### config.mk
export PLATFORM = asap7
export DESIGN_NAME = aes_round_seq
export DESIGN_NICKNAME = d
export VERILOG_FILES = /design/src/rtl/aes_round_seq_pkg.sv /design/src/rtl/aes_round_seq_mixcol.sv /design/src/rtl/aes_round_seq.sv
export SDC_FILE = /design/constraint.sdc
export NUM_CORES = 2
export LEC_CHECK = 0
export BUFFER_PORTS_ARGS = -buffer_cell BUFx2_ASAP7_75t_R
export CAP_MARGIN = 20
export CORE_AREA = 1 1 43 43.2
export CORNER = TC
export DETAILED_ROUTE_END_ITERATION = 8
export DIE_AREA = 0 0 44 44.2
export GPL_TIMING_DRIVEN = 0
export REMOVE_ABC_BUFFERS = 1
export SYNTH_ARGS = -nofsm -noshare
export SYNTH_HDL_FRONTEND = slang
export SYNTH_SLANG_ARGS = --single-unit
### constraint.sdc
# times in ps, capacitances in fF
create_clock -name clk -period 1040 [get_ports clk]
set_input_delay 156 -clock clk [delete_from_list [all_inputs] [get_ports clk]]
set_output_delay 156 -clock clk [all_outputs]
set_load 5 [all_outputs]
### src/rtl/aes_round_seq_pkg.sv
// Shared types and helpers for the iterative AES-style round sequencer.
// Holds the FSM state enum, datapath width, default round/index sizes and GF(2^8) helpers.
package aes_round_seq_pkg;

    localparam int STATE_W = 256;
    localparam int COLS    = STATE_W / 32;
    localparam int NR_DEF  = 14;
    localparam int KW_DEF  = 4;

    typedef enum logic [1:0] {
        IDLE  = 2'd0,
        KEY0  = 2'd1,
        ROUND = 2'd2,
        DONE  = 2'd3
    } state_e;

    // Multiply by x in GF(2^8) with the AES polynomial.
    function automatic logic [7:0] xtime(input logic [7:0] b);
        return {b[6:0], 1'b0} ^ (b[7] ? 8'h1b : 8'h00);
    endfunction

    // One column, most significant byte is row 0.
    function automatic logic [31:0] mix_column(input logic [31:0] col);
        logic [7:0] a0, a1, a2, a3;
        logic [7:0] b0, b1, b2, b3;
        a0 = col[31:24];
        a1 = col[23:16];
        a2 = col[15:8];
        a3 = col[7:0];
        b0 = xtime(a0) ^ xtime(a1) ^ a1 ^ a2 ^ a3;
        b1 = a0 ^ xtime(a1) ^ xtime(a2) ^ a2 ^ a3;
        b2 = a0 ^ a1 ^ xtime(a2) ^ xtime(a3) ^ a3;
        b3 = xtime(a0) ^ a0 ^ a1 ^ a2 ^ xtime(a3);
        return {b0, b1, b2, b3};
    endfunction

endpackage

### src/rtl/aes_round_seq_mixcol.sv
// Combinational column mixer over the full 256-bit state.
// Ports: data_i (state in, column 0 in bits [255:224]), data_o (mixed state).
module aes_round_seq_mixcol
    import aes_round_seq_pkg::*;
(
    input  logic [STATE_W-1:0] data_i,
    output logic [STATE_W-1:0] data_o
);

    for (genvar c = 0; c < COLS; c++) begin : g_col
        localparam int HI = STATE_W - 1 - 32 * c;
        assign data_o[HI -: 32] = mix_column(data_i[HI -: 32]);
    end

endmodule

### src/rtl/aes_round_seq.sv
// Iterative round sequencer: state register, round counter, round-key fetch and loop through external SubBytes/ShiftRows.
// Ports: start_valid/start_ready/din in, done_valid/done_ready/dout out, key_req/key_idx/key_ack/key_data, ss_out/ss_in, busy, round_idx.
module aes_round_seq
    import aes_round_seq_pkg::*;
#(
    parameter int NR = NR_DEF,
    parameter int KW = KW_DEF
) (
    input  logic               clk,
    input  logic               rst,
    input  logic               start_valid,
    output logic               start_ready,
    input  logic [STATE_W-1:0] din,
    output logic               done_valid,
    input  logic               done_ready,
    output logic [STATE_W-1:0] dout,
    output logic               busy,
    output logic [KW-1:0]      round_idx,
    output logic               key_req,
    output logic [KW-1:0]      key_idx,
    input  logic               key_ack,
    input  logic [STATE_W-1:0] key_data,
    output logic [STATE_W-1:0] ss_out,
    input  logic [STATE_W-1:0] ss_in
);

    localparam logic [KW-1:0] LAST = KW'(NR);

    state_e             fsm_q, fsm_d;
    logic [STATE_W-1:0] data_q, data_d;
    logic [KW-1:0]      round_q, round_d;
    logic [STATE_W-1:0] mix_out;

    aes_round_seq_mixcol u_mixcol (
        .data_i (ss_in),
        .data_o (mix_out)
    );

    always_ff @(posedge clk or posedge rst) begin
        if (rst) begin
            fsm_q   <= IDLE;
            data_q  <= '0;
            round_q <= '0;
        end else begin
            fsm_q   <= fsm_d;
            data_q  <= data_d;
            round_q <= round_d;
        end
    end

    always_comb begin
        fsm_d       = fsm_q;
        data_d      = data_q;
        round_d     = round_q;
        start_ready = 1'b0;
        done_valid  = 1'b0;
        key_req     = 1'b0;
        key_idx     = '0;
        unique case (fsm_q)
            IDLE: begin
                start_ready = 1'b1;
                if (start_valid) begin
                    data_d = din;
                    fsm_d  = KEY0;
                end
            end
            KEY0: begin
                key_req = 1'b1;
                if (key_ack) begin
                    data_d  = data_q ^ key_data;
                    round_d = KW'(1);
                    fsm_d   = ROUND;
                end
            end
            ROUND: begin
                key_req = 1'b1;
                key_idx = round_q;
                if (key_ack) begin
                    // Final round skips the column mix.
                    if (round_q == LAST) begin
                        data_d = ss_in ^ key_data;
                        fsm_d  = DONE;
                    end else begin
                        data_d  = mix_out ^ key_data;
                        round_d = round_q + KW'(1);
                    end
                end
            end
            DONE: begin
                done_valid = 1'b1;
                if (done_ready) begin
                    round_d = '0;
                    fsm_d   = IDLE;
                end
            end
            default: fsm_d = IDLE;
        endcase
    end

    assign busy      = (fsm_q != IDLE);
    assign round_idx = round_q;
    assign dout      = data_q;
    assign ss_out    = data_q;

endmodule

==> flow_results.org <==
** Die
- Total Die Area :: roughly 1900 um^2
- The initial utilization of the core area, before any placement, comes to 32.0%.
- From bottom edge to top edge, the die measures between 40 and 50 um.
- The die is about 44 um wide.
- Num rows :: around 160
- Area of the core region :: between 1500 and 2000 um^2
- ~1300 I/O pins were placed.

** Worst hold path
- Worst hold path cell count :: 1
- Hold endpoint :: dout[91]
- The worst hold path begins at dout[91].
- The min-delay analysis places its worst path in the category flip-flop to flip-flop.

** Route
- For this block, the routed nets add up to around 21 mm of wire.
- Vias per std cell :: slightly above 8
- Vias :: 47800
- Detailed-route DRC error count :: 0
- Pre-Repair DR Iteration Count :: 6
- Residual antenna-violating net count after detailed routing :: 0
- Detail-routed net length per standard cell :: ~3.6 um
- DR iter-0 viols :: roughly 750

** Placed design
- The congestion estimate from routability-driven global placement came to ~0.60.
- Input and output buffers added on the ports amount to 1296.
- DP HPWL :: around 18 mm
- Count of placed standard cells including taps :: between 5000 and 6000

** Clock network
- H-tree level count :: 1
- Post-CTS sizing :: 0
- CTS tree :: done
- Number of buffers added by the clock tree synthesis step :: 21
- Buffer levels on the longest clock path :: 3
- CTS placed an instance of BUFx8_ASAP7_75t_R at the clock tree root.
- Setup Fix Bufs, Post-CTS :: 0
- After clock tree synthesis, the clock-pin slew on the worst setup and hold paths is around 16 ps.
- Hold buffer count at cts :: 0
- Clock Sink Count :: between 200 and 300
- The clock reaches the later pin of the worst-skew pair after ~100 ps.

** Worst setup path
- Of all nets on the critical path, the largest fanout is 27.
- The number of buffers and inverters on the critical path is 4.
- CP top delay family :: buffers and inverters
- Required time at the endpoint of the critical path :: approximately 880 ps
- Slowest cell on crit path :: DFFASRHQNx1_ASAP7_75t_R
- CP endpoint kind :: output pin
- Crit path DAT :: between 500 and 600 ps
- The critical path is of the flip-flop to output pin type.
- The most numerous cell type found on the critical path is BUFx16f_ASAP7_75t_R.
- Worst-case register-to-register setup slack :: about 400 ps
- For the worst flop-to-flop path, the logic depth is 12.
- Category of the worst setup path launch point :: flip-flop
- Origin of the critical flop-to-flop path :: fsm_q[1]
- The endpoint identified for the worst register-to-register timing path is dout[118].
- The signal on the critical path passes through XNOR2x2 > BUFx16f > INVx2 > BUFx16f > BUFx2.
- The largest single stage delay on the critical path is 125 ps.

** Yosys
- Number of warnings reported in the yosys synthesis log :: 1
- In this run the cell area of the synthesized design comes to 566 um^2.
- Cell accounting for the most synthesized area :: XNOR2x2_ASAP7_75t_R
- Synthesis produced ~4400 cells.
- The netlist uses 34 different library cells.
- After synthesis, the largest area contributor takes up slightly below 20% of total cell area.
- Most frequently used flop master after synthesis :: DFFASRHQNx1_ASAP7_75t_R
- Sequential cells were found to cover 17.5% of the synthesized design area.
- A synthesized cell averages about 0.13 um^2.
- Synth area leaders :: XNOR2x2_ASAP7_75t_R 20%, DFFASRHQNx1_ASAP7_75t_R 18%, AND3x1_ASAP7_75t_R 8.7%
- In the post-synthesis netlist, the cell with the most instances is XNOR2x2_ASAP7_75t_R.
- For this run, asynchronously set or reset flops after synthesis account for 100%.
- Flip-flop and latch count after synthesis :: 262
- By count the netlist is led by 697 x XNOR2x2_ASAP7_75t_R, 644 x INVx1_ASAP7_75t_R, 563 x AND3x1_ASAP7_75t_R, 550 x BUFx2_ASAP7_75t_R, 262 x DFFASRHQNx1_ASAP7_75t_R.

** STA
- The final hold violation count was 0.
- Measured against its own limit, the worst slew margin works out to roughly half.
- The worst path uses between 60% and 70% of the clock period.
- Worst-margin pin slew :: roughly 160 ps
- Number of slew-limit violations in the final report :: 0
- On the final layout, the worst clock skew is 11.4 ps.
- Min Tclk post-route :: roughly 660 ps
- Setup repair after global routing missed its margin :: false
- Setup violations remaining at the end of the flow were counted as 0.
- Maximum operating frequency :: 1510 MHz

** Power
- Summed over all cells, the static leakage comes to around 480 nW.
- Across the VDD grid, the largest voltage drop is between 0.002 and 0.003 V.
- After layout, the design draws a total of around 4.6 mW.
- Power density of the placed cells :: between 6000 and 7000 nW/um^2

** Cells and area
- Final-layout fill cell count :: 8563
- Area overhead of the layout relative to synthesis :: 19.0%
- The post-route netlist has between 40% and 50% of its cells at a drive strength greater than 1.
- Number of inserted diodes :: 0
- Layout net count :: around 6300
- Final std cells w/o fill :: between 5000 and 6000

** Global route
- Entering global routing, the biggest net connects 42 pins.
- The first global-routing pass estimated 29.1 mm of wire.
- Via count of the first global-routing pass :: between 40000 and 50000
- Total GRT Usage :: between 10 and 15%
- After global routing the overflow that remains totals 0.

** Outcome
- Result of the run :: finished clean

** Run
- # Max-Cap Violations :: 0
where the power goes:
part / internal (mW) / switching [mW] / total [mW]
clock network: 0.148 / 0.144 / 0.292
logic: 1.56 / 2.09 / 3.65
registers: 0.554 / 0.126 / 0.680
total: 2.26 / 2.36 / 4.62
worst reg2reg max path, delay by kind of cell (launching register included):
kind,cells,stage delay (ps)
AOI/OAI and AO/OA,2,108
xor gates and xnor gates,1,23
and+or+nand+nor,2,77
buffers and inverters,7,302
DFF,1,102
layer usage:
layer / routed length (um) / GRT usage (%) / vias up
M7: 0 / 0 / -
M6: 8 / 0.0439 / 14
M5: 1440 / 4.58 / 16
M4: 3220 / 6.97 / 813
M3: 9340 / 23.3 / 3863
M2: 7160 / 26.5 / 26600
M1: - / - / 16500
state kept, by name, indices dropped and copies added (netlist names):
signal,cells
fsm_q,2
round_idx,4
dout,256
worst max-delay path by stage:
stage,startpoint,endpoint,slack [ps],cells after the start
floorplan,key_ack,dout[101],-811,4
finish,fsm_q[0],key_req,380,5
global route,fsm_q[0],key_req,348,5
detailed placement,key_ack,dout[131],386,16
CTS,fsm_q[0],key_req,365,5
global placement,key_ack,dout[118],-1464,5
cell type report:
cell class / instances / area (um^2) / area share (%)
Inverter: 646 / 28.3 / 4.21
Tie cell: 262 / 11.5 / 1.70
Timing Repair Buffer: 1402 / 123 / 18.3
Tap cell: 391 / 11.4 / 1.69
Clock buffer: 27 / 7.10 / 1.05
Multi-Input combinational cell: 2908 / 392 / 58.1
Clock inverter: 11 / 1.04 / 0.154
Sequential cell: 262 / 99.3 / 14.7
through the flow:
stage                     util [%]  area [um^2]  setup slack, ps  setup TNS (ps)  hold WS [ps]
final                         38.1          674              380               0          59.4
after detailed placement      37.7          666              386               0          59.9
after floorplan                  -          531             -811         -203989          57.9
after global placement        36.0          637            -1464         -395773          59.5
after global routing          38.1          674              348               0          59.3
after CTS                     38.1          674              365               0          56.9
layout by cell type, fill, tap and decap left out, types with 17 or more instances in the layout:
cell and n:
NAND2x1_ASAP7_75t_R 73, XNOR2x1_ASAP7_75t_R 154, INVx1_ASAP7_75t_R 642, AOI221x1_ASAP7_75t_R 177
BUFx10_ASAP7_75t_R 26, NOR3x1_ASAP7_75t_R 79, XOR2x2_ASAP7_75t_R 257, AO22x1_ASAP7_75t_R 235
BUFx16f_ASAP7_75t_R 70, AOI21x1_ASAP7_75t_R 81, OR3x1_ASAP7_75t_R 165, TIEHIx1_ASAP7_75t_R 262
XNOR2x2_ASAP7_75t_R 697, AO221x1_ASAP7_75t_R 113, OA21x2_ASAP7_75t_R 113, AOI22x1_ASAP7_75t_R 78
DFFASRHQNx1_ASAP7_75t_R 262, AND3x1_ASAP7_75t_R 563, BUFx2_ASAP7_75t_R 1299, AO32x1_ASAP7_75t_R 17
OR4x1_ASAP7_75t_R 79
cells by family (layout without fill, tap and decap cells):
group                  after synthesis  after routing  share of synthesized area, %
AND/OR/NAND/NOR                    970            970                          16.3
other                                1            262                       0.00772
XOR/XNOR                          1108           1108                          31.8
flip-flops                         262            262                          17.5
buffers and inverters             1255           2086                          13.3
AO/OA/AOI/OAI                      830            830                          21.1
Note: power is estimated with default switching activity, not from simulation.
